The PDK used here is ASAP7 with modified .lib files: the timing, capacitance and power values were changed, while the .lef, .gds and wire RC files are unchanged. All results below are for the modified .lib, and differ from what the original PDK gives.

## src/rtl/fxp_sched_pkg.sv

```systemverilog
// Shared definitions for the fixed-point stream scheduler.
// Holds the operator-select encodings, the scheduler state enum, the
// datapath width constants and the add/sub result sign-extension helper.
package fxp_sched_pkg;

  localparam int unsigned A_W    = 17;  // operand width (Q3.14 / Q5.12)
  localparam int unsigned ADD_W  = 18;  // add/sub unit result width
  localparam int unsigned RES_W  = 34;  // mul result and output stream width
  localparam int unsigned ADDR_W = 16;  // sample address / length width

  typedef enum logic [1:0] {
    OP_ADD = 2'b00,
    OP_SUB = 2'b01,
    OP_MUL = 2'b10,
    OP_RSV = 2'b11   // reserved, behaves as add
  } op_sel_t;

  typedef enum logic [1:0] {
    S_IDLE,
    S_RUN,
    S_DRAIN,
    S_DONE
  } state_t;

  function automatic logic [RES_W-1:0] sext_add(input logic [ADD_W-1:0] v);
    return {{(RES_W-ADD_W){v[ADD_W-1]}}, v};
  endfunction

endpackage

```

## src/rtl/res_fifo.sv

```systemverilog
// Synchronous show-ahead result FIFO.
// Ports:
//   clk, rst      clock and synchronous active-high reset
//   flush         drop all entries (same effect as reset on pointers/count)
//   push/push_data write side; a push while full is accepted only with a pop
//   pop           read side; ignored while empty
//   head          entry at the read pointer, valid whenever !empty
//   count, empty  occupancy
module res_fifo #(
  parameter int unsigned WIDTH = 34,
  parameter int unsigned DEPTH = 4
) (
  input  logic                       clk,
  input  logic                       rst,
  input  logic                       flush,
  input  logic                       push,
  input  logic [WIDTH-1:0]           push_data,
  input  logic                       pop,
  output logic [WIDTH-1:0]           head,
  output logic [$clog2(DEPTH):0]     count,
  output logic                       empty
);

  localparam int unsigned PTR_W = $clog2(DEPTH);
  localparam int unsigned CNT_W = PTR_W + 1;

  logic [WIDTH-1:0] mem [DEPTH];
  logic [PTR_W-1:0] wr_ptr;
  logic [PTR_W-1:0] rd_ptr;
  logic             full;
  logic             wr_en;
  logic             rd_en;

  assign full  = (count == CNT_W'(DEPTH));
  assign empty = (count == '0);
  assign rd_en = pop && !empty;
  assign wr_en = push && (!full || rd_en);
  assign head  = mem[rd_ptr];

  always_ff @(posedge clk) begin
    if (wr_en) begin
      mem[wr_ptr] <= push_data;
    end
  end

  always_ff @(posedge clk) begin
    if (rst || flush) begin
      wr_ptr <= '0;
      rd_ptr <= '0;
      count  <= '0;
    end else begin
      if (wr_en) begin
        wr_ptr <= wr_ptr + 1'b1;
      end
      if (rd_en) begin
        rd_ptr <= rd_ptr + 1'b1;
      end
      count <= count + CNT_W'(wr_en) - CNT_W'(rd_en);
    end
  end

endmodule

```

## src/rtl/fxp_stream_sched.sv

```systemverilog
// Fixed-point stream scheduler: reads cfg_len sample pairs from memory,
// feeds them to shared add/sub/mul units and streams the selected result
// out through a credit-protected result FIFO.
// Ports:
//   clk, rst                      clock, synchronous active-high reset
//   start, abort, op_sel, cfg_len run control
//   mem_rd_en, mem_addr           sample read request
//   mem_a_data, mem_b_data        read data, valid the cycle after mem_rd_en
//   op_a, op_b, op_valid          operands to the external units
//   res_add, res_sub, res_mul     unit results, OP_LAT cycles after op_valid
//   out_data, out_valid, out_ready result stream
//   busy, done, sample_idx        status; sample_idx is next address to issue
module fxp_stream_sched
  import fxp_sched_pkg::*;
#(
  parameter int unsigned NUM_MAX    = 48000,
  parameter int unsigned FIFO_DEPTH = 4,
  parameter int unsigned OP_LAT     = 1
) (
  input  logic              clk,
  input  logic              rst,
  input  logic              start,
  input  logic              abort,
  input  logic [1:0]        op_sel,
  input  logic [15:0]       cfg_len,
  output logic              mem_rd_en,
  output logic [15:0]       mem_addr,
  input  logic [16:0]       mem_a_data,
  input  logic [16:0]       mem_b_data,
  output logic [16:0]       op_a,
  output logic [16:0]       op_b,
  output logic              op_valid,
  input  logic [17:0]       res_add,
  input  logic [17:0]       res_sub,
  input  logic [33:0]       res_mul,
  output logic [33:0]       out_data,
  output logic              out_valid,
  input  logic              out_ready,
  output logic              busy,
  output logic              done,
  output logic [15:0]       sample_idx
);

  localparam int unsigned CNT_W = $clog2(FIFO_DEPTH) + 1;

  state_t              state;
  state_t              state_nxt;
  op_sel_t             sel_q;
  logic [ADDR_W-1:0]   len_q;
  logic [ADDR_W-1:0]   idx_q;
  logic [ADDR_W-1:0]   addr_q;
  logic [ADDR_W-1:0]   len_clamped;
  logic                rd_q;
  logic                rd_d1;
  logic                opv_q;
  logic [OP_LAT-1:0]   lat_sr;
  logic [A_W-1:0]      a_q;
  logic [A_W-1:0]      b_q;
  logic [CNT_W-1:0]    inflight_q;
  logic [CNT_W-1:0]    inflight_nxt;
  logic [CNT_W-1:0]    fifo_count;
  logic [CNT_W-1:0]    count_nxt;
  logic                fifo_empty;
  logic [RES_W-1:0]    fifo_head;
  logic [RES_W-1:0]    push_data;
  logic                push;
  logic                pop;
  logic                start_acc;
  logic                start_go;
  logic                abort_hit;
  logic                credit_ok;
  logic                issue;
  logic                last_issue;
  logic                busy_s;
  logic                done_s;

  assign len_clamped = (32'(cfg_len) > NUM_MAX) ? ADDR_W'(NUM_MAX) : cfg_len;
  assign start_acc   = start && (state == S_IDLE);
  assign start_go    = start_acc && (len_clamped != '0);
  assign abort_hit   = abort && ((state == S_RUN) || (state == S_DRAIN));

  // Credits cover both queued results and reads still in the pipeline,
  // so every issued read is guaranteed a FIFO slot when it arrives.
  assign credit_ok  = (32'(fifo_count) + 32'(inflight_q)) < FIFO_DEPTH;
  // The first read issues on the start edge so it appears in the first
  // RUN cycle.
  assign issue      = !abort_hit &&
                      (start_go || ((state == S_RUN) && (idx_q < len_q) && credit_ok));
  assign last_issue = issue && (state == S_RUN) && ((32'(idx_q) + 32'd1) == 32'(len_q));

  assign push         = lat_sr[OP_LAT-1];
  assign pop          = out_valid && out_ready;
  assign inflight_nxt = inflight_q + CNT_W'(issue) - CNT_W'(push);
  assign count_nxt    = fifo_count + CNT_W'(push) - CNT_W'(pop);

  always_comb begin
    push_data = sext_add(res_add);
    case (sel_q)
      OP_SUB:  push_data = sext_add(res_sub);
      OP_MUL:  push_data = res_mul;
      default: push_data = sext_add(res_add);
    endcase
  end

  // State register
  always_ff @(posedge clk) begin
    if (rst) begin
      state <= S_IDLE;
    end else begin
      state <= state_nxt;
    end
  end

  // Next-state logic. DRAIN exits on the projected next-cycle occupancy so
  // done lands in the cycle right after the final result is taken.
  always_comb begin
    state_nxt = state;
    case (state)
      S_IDLE: begin
        if (start) begin
          state_nxt = (len_clamped != '0) ? S_RUN : S_DONE;
        end
      end
      S_RUN: begin
        if (abort) begin
          state_nxt = S_IDLE;
        end else if ((idx_q >= len_q) || last_issue) begin
          state_nxt = S_DRAIN;
        end
      end
      S_DRAIN: begin
        if (abort) begin
          state_nxt = S_IDLE;
        end else if ((inflight_nxt == '0) && (count_nxt == '0)) begin
          state_nxt = S_DONE;
        end
      end
      S_DONE:  state_nxt = S_IDLE;
      default: state_nxt = S_IDLE;
    endcase
  end

  // FSM outputs
  always_comb begin
    busy_s = 1'b0;
    done_s = 1'b0;
    case (state)
      S_RUN, S_DRAIN: busy_s = 1'b1;
      S_DONE:         done_s = 1'b1;
      default: ;
    endcase
  end

  // Read issue, operand staging and result-latency tracking
  always_ff @(posedge clk) begin
    if (rst) begin
      rd_q       <= '0;
      rd_d1      <= '0;
      opv_q      <= '0;
      lat_sr     <= '0;
      inflight_q <= '0;
      idx_q      <= '0;
      addr_q     <= '0;
      len_q      <= '0;
      sel_q      <= OP_ADD;
      a_q        <= '0;
      b_q        <= '0;
    end else if (abort_hit) begin
      rd_q       <= '0;
      rd_d1      <= '0;
      opv_q      <= '0;
      lat_sr     <= '0;
      inflight_q <= '0;
      idx_q      <= '0;
    end else begin
      rd_q       <= issue;
      rd_d1      <= rd_q;
      opv_q      <= rd_d1;
      lat_sr     <= (lat_sr << 1) | OP_LAT'(opv_q);
      inflight_q <= inflight_nxt;
      if (rd_d1) begin
        a_q <= mem_a_data;
        b_q <= mem_b_data;
      end
      if (start_acc) begin
        len_q  <= len_clamped;
        sel_q  <= op_sel_t'(op_sel);
        addr_q <= '0;
        idx_q  <= start_go ? ADDR_W'(1) : '0;
      end else if (issue) begin
        addr_q <= idx_q;
        idx_q  <= idx_q + 1'b1;
      end
    end
  end

  res_fifo #(
    .WIDTH (RES_W),
    .DEPTH (FIFO_DEPTH)
  ) u_res_fifo (
    .clk       (clk),
    .rst       (rst),
    .flush     (abort_hit),
    .push      (push),
    .push_data (push_data),
    .pop       (pop),
    .head      (fifo_head),
    .count     (fifo_count),
    .empty     (fifo_empty)
  );

  // Outputs are forced low combinationally while reset is held.
  assign mem_rd_en  = rd_q & ~rst;
  assign mem_addr   = rst ? '0 : addr_q;
  assign op_a       = rst ? '0 : a_q;
  assign op_b       = rst ? '0 : b_q;
  assign op_valid   = opv_q & ~rst;
  assign out_valid  = ~fifo_empty & ~rst;
  assign out_data   = rst ? '0 : fifo_head;
  assign busy       = busy_s & ~rst;
  assign done       = done_s & ~rst;
  assign sample_idx = rst ? '0 : idx_q;

endmodule

```

## config.mk

```make
export PLATFORM = asap7
export DESIGN_NAME = fxp_stream_sched
export DESIGN_NICKNAME = d
export VERILOG_FILES = /design/src/rtl/fxp_sched_pkg.sv /design/src/rtl/res_fifo.sv /design/src/rtl/fxp_stream_sched.sv
export SDC_FILE = /design/constraint.sdc
export NUM_CORES = 1
export LEC_CHECK = 0
export ABC_AREA = 1
export ABC_CLOCK_PERIOD_IN_PS = 1660
export BUFFER_PORTS_ARGS = -buffer_cell BUFx2_ASAP7_75t_R
export CORE_MARGIN = 1
export CORE_UTILIZATION = 55
export CORNER = WC
export DETAILED_ROUTE_END_ITERATION = 10
export HOLD_SLACK_MARGIN = 2.0
export PLACE_DENSITY = 0.79
export SLEW_MARGIN = 20
export SYNTH_ARGS = -nofsm -noshare
export SYNTH_HDL_FRONTEND = slang
export SYNTH_SLANG_ARGS = --single-unit
export WC_NLDM_LIB_FILES = /design/modified/asap7sc7p5t_AO_RVT_SS_nldm_211120.lib /design/modified/asap7sc7p5t_INVBUF_RVT_SS_nldm_220122.lib /design/modified/asap7sc7p5t_OA_RVT_SS_nldm_211120.lib /design/modified/asap7sc7p5t_SIMPLE_RVT_SS_nldm_211120.lib /design/modified/asap7sc7p5t_SEQ_RVT_SS_nldm_220123.lib
```

## constraint.sdc

```tcl
# times in ps, capacitances in fF
create_clock -name clk -period 1660 [get_ports clk]
set_input_delay 332 -clock clk [delete_from_list [all_inputs] [get_ports clk]]
set_output_delay 332 -clock clk [all_outputs]
set_load 1 [all_outputs]
```

## asap7_excerpts/config.mk

```make
# Excerpt of asap7/config.mk
# A value set with ?= is a default, which the design's own settings replace.
export DONT_USE_CELLS          = *x1p*_ASAP7* *xp*_ASAP7*
export DONT_USE_CELLS          += SDF* ICG*
export IO_PLACER_H             ?= M4
export IO_PLACER_V             ?= M5
export PLACE_DENSITY ?= 0.60
export MIN_ROUTING_LAYER       ?= M2
export MIN_CLK_ROUTING_LAYER   ?= M4
export MAX_ROUTING_LAYER       ?= M7
```

## asap7_excerpts/tech.lef

```lef
# Excerpt of asap7/lef/asap7_tech_1x_201209.lef
LAYER M2
  TYPE ROUTING ;
  DIRECTION HORIZONTAL ;
  WIDTH 0.018 ;
  PITCH 0.045 0.036 ;
END M2
LAYER M3
  TYPE ROUTING ;
  DIRECTION VERTICAL ;
  PITCH 0.036 ;
  WIDTH 0.018 ;
END M3
LAYER M4
  TYPE ROUTING ;
  DIRECTION HORIZONTAL ;
  PITCH 0.048 ;
  WIDTH 0.024 ;
END M4
LAYER M5
  TYPE ROUTING ;
  DIRECTION VERTICAL ;
  PITCH 0.048 ;
  WIDTH 0.024 ;
END M5
LAYER M6
  TYPE ROUTING ;
  DIRECTION HORIZONTAL ;
  PITCH 0.064 ;
  WIDTH 0.032 ;
END M6
LAYER M7
  TYPE ROUTING ;
  DIRECTION VERTICAL ;
  PITCH 0.064 ;
  WIDTH 0.032 ;
  TYPE ROUTING ;
  DIRECTION VERTICAL ;
END M7
# Excerpt of asap7/lef/asap7sc7p5t_28_R_1x_220121a.lef
SITE asap7sc7p5t
  CLASS CORE ;
  SIZE 0.054 BY 0.270 ;
END asap7sc7p5t
```

## asap7_excerpts/setRC.tcl

```tcl
# Excerpt of asap7/setRC.tcl
# kohm/um and fF/um, for estimates until the routed wires are extracted.
set_layer_rc -layer M2 -resistance 4.62311E-02 -capacitance 1.84542E-01
set_layer_rc -layer M3 -resistance 3.63251E-02 -capacitance 1.53955E-01
set_layer_rc -layer M4 -resistance 2.03083E-02 -capacitance 1.89434E-01
set_layer_rc -layer M5 -resistance 1.93005E-02 -capacitance 1.71593E-01
set_layer_rc -layer M6 -resistance 1.18619E-02 -capacitance 1.76146E-01
set_layer_rc -layer M7 -resistance 1.25311E-02 -capacitance 1.47030E-01
set_wire_rc -signal -resistance 3.23151E-02 -capacitance 1.73323E-01
set_wire_rc -clock -resistance 5.13971E-02 -capacitance 1.44549E-01
```

## asap7_excerpts/modified/cells.lib

```liberty
/* modified .lib (not the original values) */
/* An excerpt, not the whole library; the values are the modified ones that the flow read. Cells:
   for some kinds of gate, the type with the most total area after synthesis (run 1). It also covers
   part of the worst setup path after layout (run 1). Some of that path's arcs have their delay
   table, with only the index points near the path's slews and loads. Of an arc's conditions, only
   those that set its delay on the path are kept. Further tables are examples, with their first few
   index points only. Units and nominal conditions, the same in each file, are given once.
   Everything else is left out. */
/* /design/modified/asap7sc7p5t_AO_RVT_SS_nldm_211120.lib (modified) */
library (asap7sc7p5t_AO_RVT_SS_nldm_211120) {
  delay_model : table_lookup;
  capacitive_load_unit (1,ff);
  leakage_power_unit : "1pW";
  time_unit : "1ps";
  voltage_unit : "1V";
  input_threshold_pct_fall : 50;
  input_threshold_pct_rise : 50;
  nom_voltage : 0.63;
  output_threshold_pct_fall : 50;
  output_threshold_pct_rise : 50;
  slew_lower_threshold_pct_fall : 10;
  slew_lower_threshold_pct_rise : 10;
  slew_upper_threshold_pct_fall : 90;
  slew_upper_threshold_pct_rise : 90;
  lu_table_template (delay_template_7x7_x1) {
    variable_1 : input_net_transition;
    variable_2 : total_output_net_capacitance;
  }
  power_lut_template (power_template_7x7_x1) {
    variable_1 : input_transition_time;
    variable_2 : total_output_net_capacitance;
  }
  cell (AO21x1_ASAP7_75t_R) {
    area : 0.08748;
    leakage_power () {
      value : 2329.53;
    }
    pin (Y) {
      direction : output;
      function : "(A1 * A2) + (B)";
      timing () {
        related_pin : "B";
        timing_sense : positive_unate;
        timing_type : combinational;
        when : "(!A1 * A2)";
        cell_fall (delay_template_7x7_x1) {
          index_1 ("10, 20, 40, 80, 160");
          index_2 ("0.72, 1.44");
          values ( \
            "46.5558, 53.1647", \
            "49.908, 56.5333", \
            "56.6386, 63.2673", \
            "66.3523, 73.4615", \
            "80.3247, 87.8057" \
          );
        }
      }
      internal_power () {
        related_pin : "B";
        when : "(!A1 * !A2)";
        rise_power (power_template_7x7_x1) {
          index_1 ("5, 10");
          index_2 ("0.72, 1.44");
          values ( \
            "0.0999066, 0.103184", \
            "0.0970126, 0.100417" \
          );
        }
      }
    }
    pin (A1) {
      direction : input;
      capacitance : 0.45791;
    }
    pin (A2) {
      direction : input;
      capacitance : 0.470144;
    }
    pin (B) {
      direction : input;
      capacitance : 0.470935;
    }
  }
  cell (AOI21x1_ASAP7_75t_R) {
    area : 0.11664;
    pin (Y) {
      direction : output;
      function : "(!A1 * !B) + (!A2 * !B)";
      timing () {
        related_pin : "A2";
        timing_sense : negative_unate;
        timing_type : combinational;
        cell_rise (delay_template_7x7_x1) {
          index_1 ("10, 20, 40, 80");
          index_2 ("0.36, 0.72, 1.44");
          values ( \
            "19.8877, 23.2435, 29.8545", \
            "23.4863, 26.9156, 33.5248", \
            "28.5447, 32.6642, 40.322", \
            "35.2954, 40.444, 49.9912" \
          );
        }
      }
    }
    pin (A1) {
      direction : input;
      capacitance : 0.916211;
    }
    pin (A2) {
      direction : input;
      capacitance : 0.787963;
    }
    pin (B) {
      direction : input;
      capacitance : 0.949051;
    }
  }
}
/* /design/modified/asap7sc7p5t_INVBUF_RVT_SS_nldm_220122.lib (modified) */
library (asap7sc7p5t_INVBUF_RVT_SS_nldm_211120) {
  lu_table_template (delay_template_7x7_x1) {
    variable_1 : input_net_transition;
    variable_2 : total_output_net_capacitance;
  }
  cell (BUFx2_ASAP7_75t_R) {
    area : 0.0729;
    leakage_power () {
      value : 2451.67;
    }
    pin (Y) {
      direction : output;
      function : "A";
      timing () {
        related_pin : "A";
        timing_sense : positive_unate;
        timing_type : combinational;
        cell_rise (delay_template_7x7_x1) {
          index_1 ("80, 160");
          index_2 ("1.44, 2.88");
          values ( \
            "70.3402, 78.5048", \
            "91.3962, 100.06" \
          );
        }
        cell_fall (delay_template_7x7_x1) {
          index_1 ("40, 80, 160, 320");
          index_2 ("11.52, 23.04, 46.08");
          values ( \
            "100.299, 142.388, 226.182", \
            "118.205, 160.24, 243.216", \
            "141.972, 184.279, 267.719", \
            "172.87, 215.34, 299.212" \
          );
        }
      }
    }
    pin (A) {
      direction : input;
      capacitance : 0.511565;
    }
  }
  cell (INVx1_ASAP7_75t_R) {
    area : 0.04374;
    leakage_power () {
      value : 806.16;
    }
    pin (Y) {
      direction : output;
      function : "!A";
    }
    pin (A) {
      direction : input;
      capacitance : 0.601917;
    }
  }
  cell (INVx2_ASAP7_75t_R) {
    area : 0.05832;
    pin (Y) {
      direction : output;
      function : "!A";
      timing () {
        related_pin : "A";
        timing_sense : negative_unate;
        timing_type : combinational;
        cell_fall (delay_template_7x7_x1) {
          index_1 ("160, 320");
          index_2 ("5.76, 11.52, 23.04");
          values ( \
            "89.4905, 127.064, 180.273", \
            "122.661, 174.719, 250.195" \
          );
        }
      }
    }
    pin (A) {
      direction : input;
      capacitance : 1.15373;
    }
  }
}
/* /design/modified/asap7sc7p5t_OA_RVT_SS_nldm_211120.lib (modified) */
library (asap7sc7p5t_OA_RVT_SS_nldm_211120) {
  lu_table_template (delay_template_7x7_x1) {
    variable_1 : input_net_transition;
    variable_2 : total_output_net_capacitance;
  }
  cell (OA22x2_ASAP7_75t_R) {
    area : 0.1458;
    leakage_power () {
      value : 1865.78;
    }
    pin (Y) {
      direction : output;
      function : "(A1 * B1) + (A1 * B2) + (A2 * B1) + (A2 * B2)";
      timing () {
        related_pin : "A1";
        timing_sense : positive_unate;
        timing_type : combinational;
        cell_rise (delay_template_7x7_x1) {
          index_1 ("5, 10");
          index_2 ("1.44, 2.88");
          values ( \
            "48.3457, 57.2656", \
            "50.6961, 59.6507" \
          );
        }
      }
    }
    pin (A1) {
      direction : input;
      capacitance : 0.540895;
    }
    pin (A2) {
      direction : input;
      capacitance : 0.581715;
    }
    pin (B1) {
      direction : input;
      capacitance : 0.493003;
    }
    pin (B2) {
      direction : input;
      capacitance : 0.549274;
    }
  }
}
/* /design/modified/asap7sc7p5t_SIMPLE_RVT_SS_nldm_211120.lib (modified) */
library (asap7sc7p5t_SIMPLE_RVT_SS_nldm_211120) {
  lu_table_template (delay_template_7x7_x1) {
    variable_1 : input_net_transition;
    variable_2 : total_output_net_capacitance;
  }
  power_lut_template (power_template_7x7_x1) {
    variable_1 : input_transition_time;
    variable_2 : total_output_net_capacitance;
  }
  cell (AND3x1_ASAP7_75t_R) {
    area : 0.08748;
    leakage_power () {
      value : 1311.79;
    }
    pin (Y) {
      direction : output;
      function : "(A * B * C)";
      timing () {
        related_pin : "A";
        timing_sense : positive_unate;
        timing_type : combinational;
        cell_rise (delay_template_7x7_x1) {
          index_1 ("5, 10, 20");
          index_2 ("0.72, 1.44, 2.88");
          values ( \
            "34.3048, 40.5453, 51.3717", \
            "35.5997, 41.8034, 52.6608", \
            "38.5679, 44.7899, 55.6396" \
          );
        }
      }
    }
    pin (A) {
      direction : input;
      capacitance : 0.521235;
    }
    pin (B) {
      direction : input;
      capacitance : 0.485576;
    }
    pin (C) {
      direction : input;
      capacitance : 0.484826;
    }
  }
  cell (FAx1_ASAP7_75t_R) {
    area : 0.20412;
    leakage_power () {
      value : 2672.89;
    }
    pin (CON) {
      direction : output;
      function : "(!A * !B) + (!A * !CI) + (!B * !CI)";
      timing () {
        related_pin : "A";
        timing_sense : negative_unate;
        timing_type : combinational;
        cell_rise (delay_template_7x7_x1) {
          index_1 ("5, 10");
          index_2 ("0.72, 1.44, 2.88");
          values ( \
            "38.0216, 50.1851, 74.3077", \
            "40.2425, 52.4432, 76.6236" \
          );
        }
      }
    }
    pin (SN) {
      direction : output;
      function : "(A * B * !CI) + (A * !B * CI) + (!A * B * CI) + (!A * !B * !CI)";
    }
    pin (A) {
      direction : input;
      capacitance : 1.58053;
    }
    pin (B) {
      direction : input;
      capacitance : 1.72938;
    }
    pin (CI) {
      direction : input;
      capacitance : 1.31233;
    }
  }
  cell (NAND2x1_ASAP7_75t_R) {
    area : 0.08748;
    leakage_power () {
      value : 1019.9;
    }
    pin (Y) {
      direction : output;
      function : "(!A) + (!B)";
      timing () {
        related_pin : "A";
        timing_sense : negative_unate;
        timing_type : combinational;
        cell_rise (delay_template_7x7_x1) {
          index_1 ("5, 10");
          index_2 ("0.72, 1.44, 2.88");
          values ( \
            "13.4356, 17.6959, 26.0369", \
            "14.9114, 19.2082, 27.5839" \
          );
        }
      }
    }
    pin (A) {
      direction : input;
      capacitance : 1.03589;
    }
    pin (B) {
      direction : input;
      capacitance : 1.03538;
    }
  }
  cell (NOR2x1_ASAP7_75t_R) {
    area : 0.08748;
    leakage_power () {
      value : 1339;
    }
    pin (Y) {
      direction : output;
      function : "(!A * !B)";
      timing () {
        related_pin : "A";
        timing_sense : negative_unate;
        timing_type : combinational;
        cell_rise (delay_template_7x7_x1) {
          index_1 ("5, 10, 20");
          index_2 ("0.72, 1.44, 2.88");
          values ( \
            "17.9887, 23.9873, 35.8536", \
            "20.0941, 26.1372, 38.0523", \
            "23.7388, 29.8271, 41.8147" \
          );
        }
      }
      internal_power () {
        related_pin : "B";
        rise_power (power_template_7x7_x1) {
          index_1 ("5, 10, 20");
          index_2 ("0.72, 1.44, 2.88");
          values ( \
            "0.191597, 0.194386, 0.195917", \
            "0.18646, 0.189805, 0.192603", \
            "0.182316, 0.185037, 0.189215" \
          );
        }
      }
    }
    pin (A) {
      direction : input;
      capacitance : 0.893195;
    }
    pin (B) {
      direction : input;
      capacitance : 0.907871;
    }
  }
  cell (OR3x1_ASAP7_75t_R) {
    area : 0.08748;
    leakage_power () {
      value : 1706.47;
    }
    pin (Y) {
      direction : output;
      function : "(A) + (B) + (C)";
      timing () {
        related_pin : "A";
        timing_sense : positive_unate;
        timing_type : combinational;
        cell_rise (delay_template_7x7_x1) {
          index_1 ("5, 10");
          index_2 ("0.72, 1.44, 2.88");
          values ( \
            "28.8762, 36.1915, 50.2094", \
            "31.494, 38.8453, 52.9291" \
          );
        }
      }
    }
    pin (A) {
      direction : input;
      capacitance : 0.510736;
    }
    pin (B) {
      direction : input;
      capacitance : 0.47514;
    }
    pin (C) {
      direction : input;
      capacitance : 0.475624;
    }
  }
  cell (XOR2x2_ASAP7_75t_R) {
    area : 0.16038;
    leakage_power () {
      value : 4575.23;
    }
    pin (Y) {
      direction : output;
      function : "(A * !B) + (!A * B)";
      timing () {
        related_pin : "A";
        timing_sense : positive_unate;
        timing_type : combinational;
        when : "!B";
        cell_rise (delay_template_7x7_x1) {
          index_1 ("5, 10, 20");
          index_2 ("1.44, 2.88");
          values ( \
            "35.3123, 41.8392", \
            "36.8694, 43.3823", \
            "39.5516, 46.0644" \
          );
        }
      }
    }
    pin (A) {
      direction : input;
      capacitance : 0.931981;
    }
    pin (B) {
      direction : input;
      capacitance : 0.991272;
    }
  }
}
/* /design/modified/asap7sc7p5t_SEQ_RVT_SS_nldm_220123.lib (modified) */
library (asap7sc7p5t_SEQ_RVT_SS_nldm_220123) {
  lu_table_template (delay_template_7x7) {
    variable_1 : input_net_transition;
    variable_2 : total_output_net_capacitance;
  }
  power_lut_template (passive_power_template_7x1) {
    variable_1 : input_transition_time;
  }
  cell (DFFHQNx1_ASAP7_75t_R) {
    area : 0.2916;
    leakage_power () {
      value : 3998.26;
    }
    pin (QN) {
      direction : output;
      function : "IQN";
    }
    pin (CLK) {
      direction : input;
      capacitance : 0.46897;
      internal_power () {
        when : "(!D * !QN)";
        fall_power (passive_power_template_7x1) {
          index_1 ("5, 10");
          values ( \
            "0.586693, 0.583959" \
          );
        }
      }
    }
    pin (D) {
      direction : input;
      capacitance : 0.550962;
    }
    ff (IQN,IQNN) {
      clocked_on : "CLK";
      next_state : "!D";
    }
  }
  cell (DFFHQNx2_ASAP7_75t_R) {
    area : 0.30618;
    pin (QN) {
      direction : output;
      function : "IQN";
      timing () {
        related_pin : "CLK";
        timing_sense : non_unate;
        timing_type : rising_edge;
        cell_rise (delay_template_7x7) {
          index_1 ("10, 20, 40, 80");
          index_2 ("23.04, 46.08");
          values ( \
            "170.256, 247.075", \
            "174.066, 250.872", \
            "181.047, 257.874", \
            "191.791, 268.616" \
          );
        }
      }
    }
    pin (CLK) {
      direction : input;
      capacitance : 0.470579;
    }
    pin (D) {
      direction : input;
      capacitance : 0.551334;
    }
    ff (IQN,IQNN) {
      clocked_on : "CLK";
      next_state : "!D";
    }
  }
}
```

The following results are with the modified .lib, not the original.
# Word-level counts from Yosys, hierarchy flattened
# Memories as Yosys holds them, arrays and structs flattened. A register that Yosys moved wholly into a read port is not among the register bits.
# Cells that the tools add are included.
[word_totals]
word_cells = 106
out_inout_bits = 105
regBits = 100
n_memories = 1
ram_bits = 136
[mem_list]
columns = ["memory", "words", "width", "read_ports", "rd_ports_with_merged_regs", "wr", "line_no", "text"]
rows = [
  ["u_res_fifo.mem", 4, 34, 1, 1, 1, "res_fifo.sv:27", "logic [WIDTH-1:0] mem [DEPTH];"],
]
[classes]
eq_ne = 10
n_reduce_logical = 32
bitwise = 8
order_cmp = 4
n_addsub = 11
mux = 25
[ops]
columns = ["cell", "count"]
rows = [
  ["$mux W16", 7],
  ["$pmux W34 S2", 1],
  ["$mux W17", 2],
  ["$mux W34", 1],
  ["$add A16 B1 Y17 const B", 1],
  ["$eq A17 B16 Y1", 1],
  ["$add A16 B1 Y16 const B", 1],
  ["$ge A16 B16 Y1", 1],
  ["$gt A16 B16 Y1 const B", 1],
  ["$lt A16 B16 Y1", 1],
  ["$mux W2", 8],
  ["$reduce_bool A16 Y1", 1],
  ["$logic_and A1 B1 Y1", 12],
  ["$add A3 B1 Y3", 3],
  ["$logic_not A3 Y1", 3],
  ["$sub A3 B1 Y3", 3],
  ["$pmux W2 S4", 1],
  ["$eq A2 B2 Y1 const B", 3],
  ["$ne A3 B2 Y1 const B", 2],
  ["$reduce_and A2 Y1", 3],
  ["$and A1 B1 Y1", 5],
  ["$logic_or A1 B1 Y1", 5],
  ["$mux W1", 5],
  ["$add A2 B1 Y2 const B", 2],
  ["other kinds (11)", 17],
]

# Logic depth before layout (Yosys ltp)
# Gate-level depths: netlist (run 1).
[logic_depth]
word_depth = 13
ltp_mapped = 23

# Modules after synthesis
# A second synthesis (run 1) with hierarchy kept.
[hier_totals]
hier_cells = 1468
area_unflattened_um2 = 185.341
[by_module_without_submodules]
columns = ["module", "area_each_um2", "instances", "cells_each"]
rows = [
  ["res_fifo", 96.243, 1, 733],
  ["fxp_stream_sched", 89.098, 1, 735],
]

# Least setup slack after synthesis (run 1)
# Ideal clock, no wire load.
[synth_timing]
path_kind = "input -> register"
startpoint = "input port cfg_len[4]"
endpoint = "register state[0]"
arrival_ps = 1036.9
stages = 17
setup_time_ps = 32.0
slack_ps = 591.0
path_cell_list = "OR4x1 -> NOR2x1 -> NAND2x1 -> OAI21x1 -> NAND2x2 -> NAND2x2 -> BUFx12f -> NAND2x1 -> AO21x1 -> FAx1 -> XOR2x2 -> XOR2x2 -> AND5x1 -> NAND3x1 -> NAND2x1 -> NAND3x1 -> AOI21x1"
[synth_between]
elab_chain_cells = 12
[synth_lines]
columns = ["element", "line_no", "text"]
rows = [
  ["start: declaration", "fxp_stream_sched.sv:25", "input logic [15:0] cfg_len,"],
  ["$gt A16 B16 Y1", "fxp_stream_sched.sv:77", "assign len_clamped = (32'(cfg_len) > NUM_MAX) ? ADDR_W'(NUM_MAX) : cfg_len;"],
  ["$mux W16 (*)", "fxp_stream_sched.sv:77", ""],
  ["$reduce_bool A16 Y1 (*)", "fxp_stream_sched.sv:79", "assign start_go = start_acc && (len_clamped != '0);"],
  ["$logic_and A1 B1 Y1 (*)", "fxp_stream_sched.sv:79", ""],
  ["$logic_or A1 B1 Y1 (*)", "fxp_stream_sched.sv:88", "(start_go || ((state == S_RUN) && (idx_q < len_q) && credit_ok));"],
  ["$logic_and A1 B1 Y1 (*)", "fxp_stream_sched.sv:87", "assign issue = !abort_hit &&"],
  ["$add A3 B1 Y3", "fxp_stream_sched.sv:93", "assign inflight_nxt = inflight_q + CNT_W'(issue) - CNT_W'(push);"],
  ["$sub A3 B1 Y3", "fxp_stream_sched.sv:93", ""],
  ["$logic_not A3 Y1", "fxp_stream_sched.sv:134", "end else if ((inflight_nxt == '0) && (count_nxt == '0)) begin"],
  ["$logic_and A1 B1 Y1", "fxp_stream_sched.sv:134", ""],
  ["$ne A3 B2 Y1 (no line)", "n/a", ""],
  ["$reduce_and A3 Y1 (no line) (*)", "n/a", ""],
  ["end signal: assignment", "fxp_stream_sched.sv:110", "state <= state_nxt;"],
  ["end: declaration", "fxp_stream_sched.sv:46", "state_t state;"],
]
# Mark *: on every way between the ends. The rest lies on a longest branch, timed or not.
# A chain may end at the register's enable or synchronous reset.

# Use of the excerpt's cells after synthesis (run 1)
[synth_cells_by_type]
columns = ["cell", "count", "total_area_um2"]
rows = [
  ["DFFHQNx1", 238, 69.401],
  ["AO21x1", 304, 26.594],
  ["NOR2x1", 241, 21.083],
  ["BUFx2", 91, 6.634],
  ["NAND2x1", 68, 5.949],
  ["AOI21x1", 44, 5.132],
  ["AND3x1", 57, 4.986],
  ["OA22x2", 34, 4.957],
  ["XOR2x2", 27, 4.330],
  ["INVx1", 65, 2.843],
  ["INVx2", 11, 0.642],
  ["OR3x1", 5, 0.437],
  ["FAx1", 2, 0.408],
  ["other types (27)", 161, 21.331],
  ["total", 1348, 174.727],
]

# Slew, load and delay along the final worst setup path (run 1)
# Extracted parasitics: loads include the wires, and delays are computed at the effective capacitance, not at the whole load.
[layout_path_start]
path_kind = "register -> output"
launch_clock_arrival_ps = 237.9
[layout_path_arcs]
columns = ["cell", "arc", "edge_in_out", "input_wire_delay_ps", "input_transition_ps", "fanout", "load_cap_fF", "arc_delay_ps", "out_arrival_ps"]
rows = [
  ["DFFHQNx2", "CLK to QN", "rise to rise", 0.0, 38.3, 35, 26.79, 189.7, 427.6],
  ["INVx2", "A to Y", "rise to fall", 3.1, 225.5, 13, 9.17, 127.1, 557.8],
  ["BUFx2", "A to Y", "fall to fall", 2.7, 158.8, 22, 16.13, 156.3, 716.8],
  ["AO21x1", "B to Y", "fall to fall", 2.8, 143.5, 1, 0.56, 75.8, 795.4],
  ["AO21x1", "B to Y", "fall to fall", 0.0, 24.1, 1, 1.37, 57.2, 852.6],
  ["AOI21x1", "A2 to Y", "fall to rise", 0.2, 31.6, 1, 0.87, 31.7, 884.5],
  ["BUFx2", "A to Y", "rise to rise", 0.1, 80.4, 1, 1.29, 69.5, 954.2],
]
[layout_capture]
arrival_ps = 954.4
required_time_ps = 1328.0
slack_ps = 373.6

The following results are with the modified .lib, not the original.
==> results.toml, run 1 <==
[outcome]
run_status = "finished clean"

[layout]
n_fill_cell = 1621
syn2layout_area_growth_pct = 11.9
antenna_cells = 0
seqCellArea_um2 = 69.4
drive_gt1_share_pct = 28.3
fin_area_um2 = 196
multi_input_area_um2 = 91.6
nets = 1647

[cts]
cts_sinks = 238
clk_pin_slew_ps = 39
h-tree-depth = 1
cts_resized = 0
clk_latency_ps = 240
cts_setup_buffers = 0
cts_root_buf = "BUFx4"
cts.path.max_buffers = 3
cts-buffers-inserted = 29
ctsHoldBuffers = 0
cts_tree = "done"

[floorplan]
die_w_um = 19.8
core_area_um2 = 312
dieHeight_um = 19.8
io-pin-count = 232
start_util_pct = 56.0
dieArea_um2 = 393
rows = 65

[routing]
drt_iter0_markers = 304
drc = 0
drtPass1Iterations = 4
m2_length_um = 1290
routedWlPerCell_um = 2.18
num_vias = 12404
ant_nets = 0
vias_per_cell = 7.43
routed_wirelength_um = 3630
top_layer_used = "M5"
wl_m4_um = 472
wl_m3_um = 1720

[power]
leakage_nw = 3020
sw_frac_of_total_pct = 24.5
powerDensity_mw_per_mm2 = 2440
power.net_switching_w = 0.000117
combPwrFrac_pct = 27.4
clkPwrFrac_pct = 25.3
p_int_w = 0.000358
peakVddDrop_v = 0.000827
seq_power_share_pct = 47.2

[setup_path]
worstPathRequired_ps = 1328
crit_chain = "INVx2 > BUFx2 > AO21x1 > AO21x1 > AOI21x1 > BUFx2"
slowest_delay_ps = 190
crit_type = "reg -> out"
end_kind = "output pin"
cp_num_buf_inv = 3
reg2reg_from = "idx_q[0]$_SDFFE_PP0P_"
critPathTopFamily = "buffers and inverters"
r2r-end = "state[0]$_SDFFE_PP0P_"
crit_path_top_delay_cell = "DFFHQNx2"
cp_data_arrival_time_ps = 954
ff2ff_setup_slack_ps = 689
rr_worst_depth = 21
cp_max_fo = 35
cp-start-kind = "register"

[place]
gp_congestion = 0.546
dpl.hpwl_um = 2590
portBuffers = 231
dp_slack_ps = 355
place_area_um2 = 188

[logic_synthesis]
synthFlopType = "DFFHQNx1"
ys_seq_elements = 238
synthArstFlopShare_pct = 0
synth_cells = 1348
synth-seq-area-share_pct = 39.7
ys_types = 40
syn-num-nets = 1477
yosys_warnings = 1
syn-cell-area_um2 = 175
avgSynthCellArea_um2 = 0.130

[global_route]
grt_pass1_wl_um = 5700
grt_usage_pct = 11.0
first_global_vias = 11696
grt_max_degree = 62
grt_overflow = 0

[timing]
fin_crit_sh_pct = 77.5
hold_violations = 0
rsz0062_at_grt = "no"
finalSetupTns_ps = 0
clock_skew_ps = 17.4
setup_ws_ps = 374
maxSlewHeadroom_pct = 25.8
holdWs_ps = 93.2
setup_viol = 0
finalMaxSlewViolations = 0
worst_pin_slew_ps = 237
fmax_mhz = 777
period_needed_ps = 1286

[run]
timing.max_cap.violations = 0

[hold_path]
hold_path_end = "addr_q[14]$_SDFFE_PP0P_"
hold_class = "reg -> reg"
hp-start = "addr_q[14]$_SDFFE_PP0P_"
holdPathStages = 1
[per-layer routing]
metal	global-route usage, %	up-vias
M7	0	-
M6	0	0
M5	2.97	0
M4	4.45	172
M3	22.1	801
M2	24.2	6543
M1	-	4888
[worst max path at each step]
stage                          start                               to  slack (ps)  cells past startpoint
final                       register                     out_data[21]         374                      6
after global routing        register                     out_data[22]         327                      6
after CTS                   register                     out_data[29]         367                      6
after detailed placement         rst  u_res_fifo.mem[1][22]$_DFFE_PP_         355                     11
after global placement           rst  u_res_fifo.mem[1][26]$_DFFE_PP_         374                     11
after floorplan           cfg_len[4]            state[0]$_SDFFE_PP0P_         591                     17
[synth_stat cells (11+ instances only)]
library cell / n / area, um^2
AO32x1: 23 / 2.68
INVx2: 11 / 0.642
NAND3x1: 18 / 2.89
AND2x2: 21 / 1.84
XOR2x2: 27 / 4.33
AO221x1: 17 / 2.48
NAND2x1: 68 / 5.95
INVx1: 65 / 2.84
NOR2x1: 241 / 21.1
AOI21x1: 44 / 5.13
BUFx2: 91 / 6.63
OA22x2: 34 / 4.96
AND3x1: 57 / 4.99
AO21x1: 304 / 26.6
DFFHQNx1: 238 / 69.4
[flip-flops by register name (all words and copies together) (netlist names), 2 cells and up, named ones only]
signal / flops
a_q: 17
addr_q: 16
b_q: 17
idx_q: 16
inflight_q: 3
len_q: 16
sel_q: 2
state: 2
u_res_fifo.count: 3
u_res_fifo.mem: 136
u_res_fifo.rd_ptr: 2
u_res_fifo.wr_ptr: 2
[layout by cell type, fill, tap and decap left out, drive strengths merged, types with 6 or more instances in the layout]
cell	Yosys	routed
NOR2	246	246
AO21	304	304
XNOR2	6	6
NAND3	18	18
AND2	22	22
DFFHQN	238	238
NAND2	73	73
AOI21	44	44
AO221	17	17
XOR2	27	27
OA22	34	34
AO32	23	23
INV	77	80
AND3	60	60
OAI21	6	6
BUF	116	304
[per-stage QoR]
stage                     cells  total power [W]  utilization, %
after floorplan            1348         0.000340               -
after global placement     1605         0.000361            59.8
after detailed placement   1613         0.000363            60.3
after CTS                  1665         0.000478            62.5
after global routing       1669         0.000491            62.7
final                      1669         0.000478            62.7
[cell type report]
class                   instances  share of cell area, %
clock inverters                 3                  0.112
inverters                      77                   1.89
well taps                     130                   1.94
flip-flops and latches        238                   35.5
clock buffers                  49                   3.41
multi-input cells             917                   46.8
repair buffers                255                   10.3
[kinds of logic after synthesis]
group,synth area share (%)
buffers and inverters,7.88
DFF,39.7
AOI/OAI and AO/OA,26.0
and+or+nand+nor,23.0
xor gates and xnor gates,3.04
adders and majority gates,0.309
[power groups by stage]
stage          Clock, W  Combinational [W]  Sequential, W
2_1_floorplan         0           0.000109       0.000231
3_3_place_gp          0           0.000128       0.000234
3_5_place_dp          0           0.000130       0.000233
4_1_cts        0.000122           0.000131       0.000226
5_1_grt        0.000127           0.000137       0.000227
6_report       0.000121           0.000131       0.000226
Note: power is estimated with default switching activity, not from simulation.
==> run 2, diff against run 1 <==
--- a/config.mk
+++ b/config.mk
@@ -5,8 +5,8 @@
 export SDC_FILE = /design/constraint.sdc
 export NUM_CORES = 1
 export LEC_CHECK = 0
-export ABC_AREA = 1
-export ABC_CLOCK_PERIOD_IN_PS = 1660
+export ABC_AREA = 0
+export ABC_CLOCK_PERIOD_IN_PS = 1235
 export BUFFER_PORTS_ARGS = -buffer_cell BUFx2_ASAP7_75t_R
 export CORE_MARGIN = 1
 export CORE_UTILIZATION = 55
==> constraint.sdc (replaced) <==
# times in ps, capacitances in fF
create_clock -name clk -period 1235 [get_ports clk]
set_input_delay 247 -clock clk [delete_from_list [all_inputs] [get_ports clk]]
set_output_delay 247 -clock clk [all_outputs]
set_load 1 [all_outputs]
The following results are with the modified .lib, not the original.
==> results.toml, run 2 <==
[setup_path]
endpoint = "state[0]$_SDFFE_PP0P_"
worstPathRequired_ps = 1450
rr_worst_depth = 17
cp-start-kind = "register"
crit_type = "reg -> reg"
worstSetupStartpoint = "len_q[11]$_SDFFE_PP0P_"
cp_max_fo = 6
end_kind = "register"
cp_data_arrival_time_ps = 1438
ff2ff_setup_slack_ps = 12
reg2reg_from = "len_q[11]$_SDFFE_PP0P_"
r2r-end = "state[0]$_SDFFE_PP0P_"

[power]
p_int_w = 0.000551
clkPwrFrac_pct = 21.6
powerDensity_mw_per_mm2 = 3710
power.net_switching_w = 0.000208
combPwrFrac_pct = 34.3
seq_power_share_pct = 44.0
leakage_nw = 3150
sw_frac_of_total_pct = 27.3
peakVddDrop_v = 0.00128
power_w = 0.000762

[timing]
setup_ws_ps = 12.1
hold_violations = 0
fmax_mhz = 818
setup_viol = 0
period_needed_ps = 1223
clock_skew_ps = 20.1
finalMaxSlewViolations = 0
fin_crit_sh_pct = 99.0
worst_pin_slew_ps = 247
maxSlewHeadroom_pct = 22.9
finalSetupTns_ps = 0
rsz0062_at_grt = "yes"

[layout]
top_regs = "u_res_fifo.mem: 136 flops, a_q: 17 flops, b_q: 17 flops"
mostFrequentLayoutCells = "300 x BUFx2, 235 x DFFHQNx1, 145 x INVx1, 138 x NOR2x1, 131 x NAND2x1"
antenna_cells = 0
seqCellArea_um2 = 69.5
nets = 1788
syn2layout_area_growth_pct = 13.7
final_common_cell = "BUFx2"
largest_reg_flops = 136
multi_input_area_um2 = 95.3
n_fill_cell = 1718
drive_gt1_share_pct = 43.3
largest_register = "u_res_fifo.mem"

[place]
dpl.hpwl_um = 2770
gp_congestion = 0.574
portBuffers = 231
dp_slack_ps = -113

[logic_synthesis]
avgSynthCellArea_um2 = 0.124
yosys_warnings = 1
ys_types = 35
synthFlopType = "DFFHQNx1"
synth_cells = 1456
yosysMostFrequentCell = "DFFHQNx1"
syn-num-nets = 1585
yosys.area.top_type = "DFFHQNx1"
synth_top_area_share_pct = 38.4
synth_commonest_cells = "238 x DFFHQNx1, 148 x INVx1, 138 x NOR2x1"
syn-cell-area_um2 = 181
synthArstFlopShare_pct = 0
ys_seq_elements = 238
synth-seq-area-share_pct = 38.4
synthTopCellsByArea = "DFFHQNx1 38%, OA211x2 6.8%, NOR2x1 6.7%"

[routing]
ant_nets = 0
vias_per_cell = 7.49
routedWlPerCell_um = 2.18
drc = 0
drt_iter0_markers = 354
num_vias = 13595
routed_wirelength_um = 3960
drtPass1Iterations = 4

[hold_path]
hold_class = "in -> reg"
holdPathStages = 2

[global_route]
grt_overflow = 0
first_global_vias = 12429
grt_max_degree = 54
grt_usage_pct = 11.5
grt_pass1_wl_um = 6200

[cts]
cts_root_buf = "BUFx4"
h-tree-depth = 1
cts-buffers-inserted = 30
cts.path.max_buffers = 3
clk_latency_ps = 245
cts_tree = "done"
cts_sinks = 238
ctsHoldBuffers = 0
clk_pin_slew_ps = 39

[floorplan]
io-pin-count = 232
die_w_um = 20.1
rows = 66
core_area_um2 = 322
start_util_pct = 56.1
dieArea_um2 = 405
dieHeight_um = 20.1

[run]
timing.max_cap.violations = 0

[outcome]
run_status = "finished clean"
==> run 2: cell types whose count changed in the layout (fill, tap and decap cells not counted), moves of 34 or more <==
cell / before / now
AO21x1: 304 / 123
OA21x2: 5 / 116
OA211x2: 0 / 105
NOR2x1: 241 / 138
INVx1: 61 / 145
NAND2x1: 68 / 131
OR3x1: 5 / 62
BUFx2: 246 / 300
AND3x1: 57 / 23
==> run 2: how the worst min path moves through the flow <==
stage                                       from                           endpoint  slack (ps)
2_1_floorplan              idx_q[7]$_SDFFE_PP0P_              idx_q[7]$_SDFFE_PP0P_         110
5_1_grt                           mem_a_data[10]               a_q[10]$_SDFFE_PP0P_          47
3_3_place_gp   u_res_fifo.rd_ptr[1]$_SDFFE_PP0P_  u_res_fifo.rd_ptr[1]$_SDFFE_PP0P_         115
4_1_cts                           mem_a_data[11]               a_q[11]$_SDFFE_PP0P_          57
6_report                           mem_b_data[5]                b_q[5]$_SDFFE_PP0P_          66
3_5_place_dp     u_res_fifo.mem[0][21]$_DFFE_PP_    u_res_fifo.mem[0][21]$_DFFE_PP_         116
==> run 2: metrics by stage <==
stage | hold WS (ps) | util, % | instances | area, um^2
final | 66.0 | 63.8 | 1815 | 206
after global routing | 46.7 | 63.8 | 1815 | 206
after floorplan | 110 | - | 1456 | 181
after global placement | 115 | 60.9 | 1745 | 196
after detailed placement | 116 | 61.1 | 1750 | 197
after CTS | 57.4 | 63.3 | 1806 | 204
==> run 2: final cells by class <==
type,instances,area share [%]
timing repair buffer,302,11.4
sequential,238,33.8
clock buffer,52,3.31
inverter,148,3.18
clock inverter,4,0.128
tap,132,1.87
multi-input combinational,939,46.4
==> run 2: power groups by stage <==
| stage | clock network [W] | logic [W] | registers [W] |
|---|---|---|---|
| after floorplan | 0 | 0.000216 | 0.000340 |
| after global placement | 0 | 0.000254 | 0.000346 |
| after detailed placement | 0 | 0.000258 | 0.000346 |
| after CTS | 0.000166 | 0.000259 | 0.000336 |
| after global routing | 0.000172 | 0.000274 | 0.000338 |
| final | 0.000165 | 0.000262 | 0.000336 |
==> run 2: kinds of logic after synthesis <==
| family | share of synthesized area [%] |
|---|---|
| compound gates | 27.0 |
| xor+xnor | 2.84 |
| fa+ha+maj | 0.443 |
| buf+inv | 8.94 |
| flops | 38.4 |
| simple gates | 22.4 |
==> run 2: worst max-delay path: stages, from the launching register on <==
cell	delay (ps)
DFFHQNx1	113
XNOR2x2	79
AND2x4	33
OA211x2	80
OA21x2	62
OR4x1	105
AO211x2	71
AND3x1	35
OR3x1	87
FAx1	68
XNOR2x2	75
XNOR2x2	49
AND4x1	55
OAI21x1	53
OR3x1	84
AOI22x1	41
OA221x2	61
AO221x1	43
==> run 2: per-layer routing <==
metal / track usage, % / wire (um)
M3: 22.1 / 1810
M4: 5.23 / 560
M7: 0 / 0
M6: 0 / 0
M5: 3.12 / 166
M2: 25.9 / 1430
==> run 2: what timing repair did <==
| item | in CTS | in global routing |
|---|---|---|
| resized for setup | 0 | 1 |
| setup buffers | 0 | 1 |
| setup endpoints to repair | 0 | 1 |
==> run 3, diff against run 2 <==
--- a/config.mk
+++ b/config.mk
@@ -5,7 +5,7 @@
 export SDC_FILE = /design/constraint.sdc
 export NUM_CORES = 1
 export LEC_CHECK = 0
-export ABC_AREA = 0
+export ABC_AREA = 1
 export ABC_CLOCK_PERIOD_IN_PS = 1235
 export BUFFER_PORTS_ARGS = -buffer_cell BUFx2_ASAP7_75t_R
 export CORE_MARGIN = 1
The following results are with the modified .lib, not the original.
==> results.toml, run 3 (synthesis results as in run 1) <==
[floorplan]
dieArea_um2 = 393
rows = 65
core_area_um2 = 312
die_w_um = 19.8
io-pin-count = 232
dieHeight_um = 19.8
start_util_pct = 56.0

[place]
gp_congestion = 0.555
portBuffers = 231
dpl.hpwl_um = 2580
dp.cells = 1621

[timing]
hold_violations = 0
worst_pin_slew_ps = 241
maxSlewHeadroom_pct = 24.7
holdWs_ps = 67.7
finalSetupTns_ps = 0
fmax_mhz = 867
rsz0062_at_grt = "no"
finalMaxSlewViolations = 0
clock_skew_ps = 18.2
setup_viol = 0
period_needed_ps = 1153
fin_crit_sh_pct = 93.4

[power]
peakVddDrop_v = 0.00102
leakage_nw = 3040
powerDensity_mw_per_mm2 = 3270
power_w = 0.000642

[layout]
largest_reg_flops = 136
syn2layout_area_growth_pct = 12.3
nets = 1659
utilization_pct = 63.0
n_fill_cell = 1623
mostFrequentLayoutCells = "304 x AO21x1, 251 x BUFx2, 241 x NOR2x1, 236 x DFFHQNx1, 68 x NAND2x1"
seqCellArea_um2 = 69.4
final_cell_count_no_fill = 1678
top_regs = "u_res_fifo.mem: 136 flops, a_q: 17 flops, b_q: 17 flops"
final_common_cell = "AO21x1"
largest_register = "u_res_fifo.mem"
multi_input_area_um2 = 91.6
drive_gt1_share_pct = 28.6
antenna_cells = 0

[routing]
num_vias = 12314
wl_m3_um = 1720
routedWlPerCell_um = 2.17
wl_m4_um = 457
routed_wirelength_um = 3640
ant_nets = 0
drt_iter0_markers = 324
drc = 0
m2_length_um = 1320
vias_per_cell = 7.34
drtPass1Iterations = 4

[run]
timing.max_cap.violations = 0

[cts]
clk_latency_ps = 241
clk_pin_slew_ps = 39
cts-buffers-inserted = 30
ctsHoldBuffers = 0
cts.path.max_buffers = 3
cts_sinks = 238
h-tree-depth = 1
cts_tree = "done"
cts_root_buf = "BUFx4"

[setup_path]
worstPathRequired_ps = 988
cp_max_fo = 19
crit_type = "reg -> out"
reg2reg_from = "idx_q[8]$_SDFFE_PP0P_"
ff2ff_setup_slack_ps = 274
end_kind = "output pin"
cp_data_arrival_time_ps = 906
cp-start-kind = "register"

[hold_path]
hold_class = "in -> reg"
hp-start = "op_sel[1]"

[global_route]
grt_pass1_wl_um = 5670
first_global_vias = 11585
grt_max_degree = 55
grt_usage_pct = 11.0
grt_overflow = 0

[outcome]
run_status = "finished clean"
-- run 3: power by group --
part           total, W  internal [W]  switching [W]
combinational  0.000175     0.0000980      0.0000753
clock          0.000163     0.0000988      0.0000641
sequential     0.000304      0.000286      0.0000173
total          0.000642      0.000482       0.000157
-- run 3: cell type report --
cell class,count,share of cell area [%]
multi-input combinational,917,46.6
sequential,238,35.4
timing repair buffer,266,10.6
clock buffer,48,3.41
tap,130,1.93
inverter,77,1.89
clock inverter,2,0.0966
-- run 3: what timing repair did --
item,CTS,global route
setup buffers,0,1
resized for setup,0,1
setup endpoints to repair,0,10
-- run 3: stage by stage --
stage | worst slack, ps | instance area (um^2)
5_1_grt | 35.8 | 196
4_1_cts | 48.5 | 195
3_5_place_dp | 157 | 188
3_3_place_gp | 174 | 187
6_report | 81.9 | 196
2_1_floorplan | 251 | 175
-- run 3: path summary, 6_finish.rpt --
kind / to / cells after the start
max reg2reg: state[0]$_SDFFE_PP0P_ / 20
min reg2reg: addr_q[14]$_SDFFE_PP0P_ / 1
min: sel_q[1]$_SDFFE_PP0P_ / 2
max: out_data[29] / 8
-- run 3: critical path: stages (launching register included) --
cell and delay, ps:
DFFHQNx3 165, INVx2 72, BUFx2 105, BUFx6f 75
BUFx6f 57, AO21x1 43, AO21x1 43, AOI21x1 27
BUFx2 74
-- run 3: layer usage --
| metal | up-vias | part of all wire [%] | track usage (%) |
|---|---|---|---|
| M2 | 6494 | 36 | 24.1 |
| M4 | 155 | 13 | 4.42 |
| M6 | 0 | 0 | 0 |
| M3 | 756 | 47 | 22.2 |
| M1 | 4909 | - | - |
| M5 | 0 | 4.0 | 2.79 |
| M7 | - | 0 | 0 |
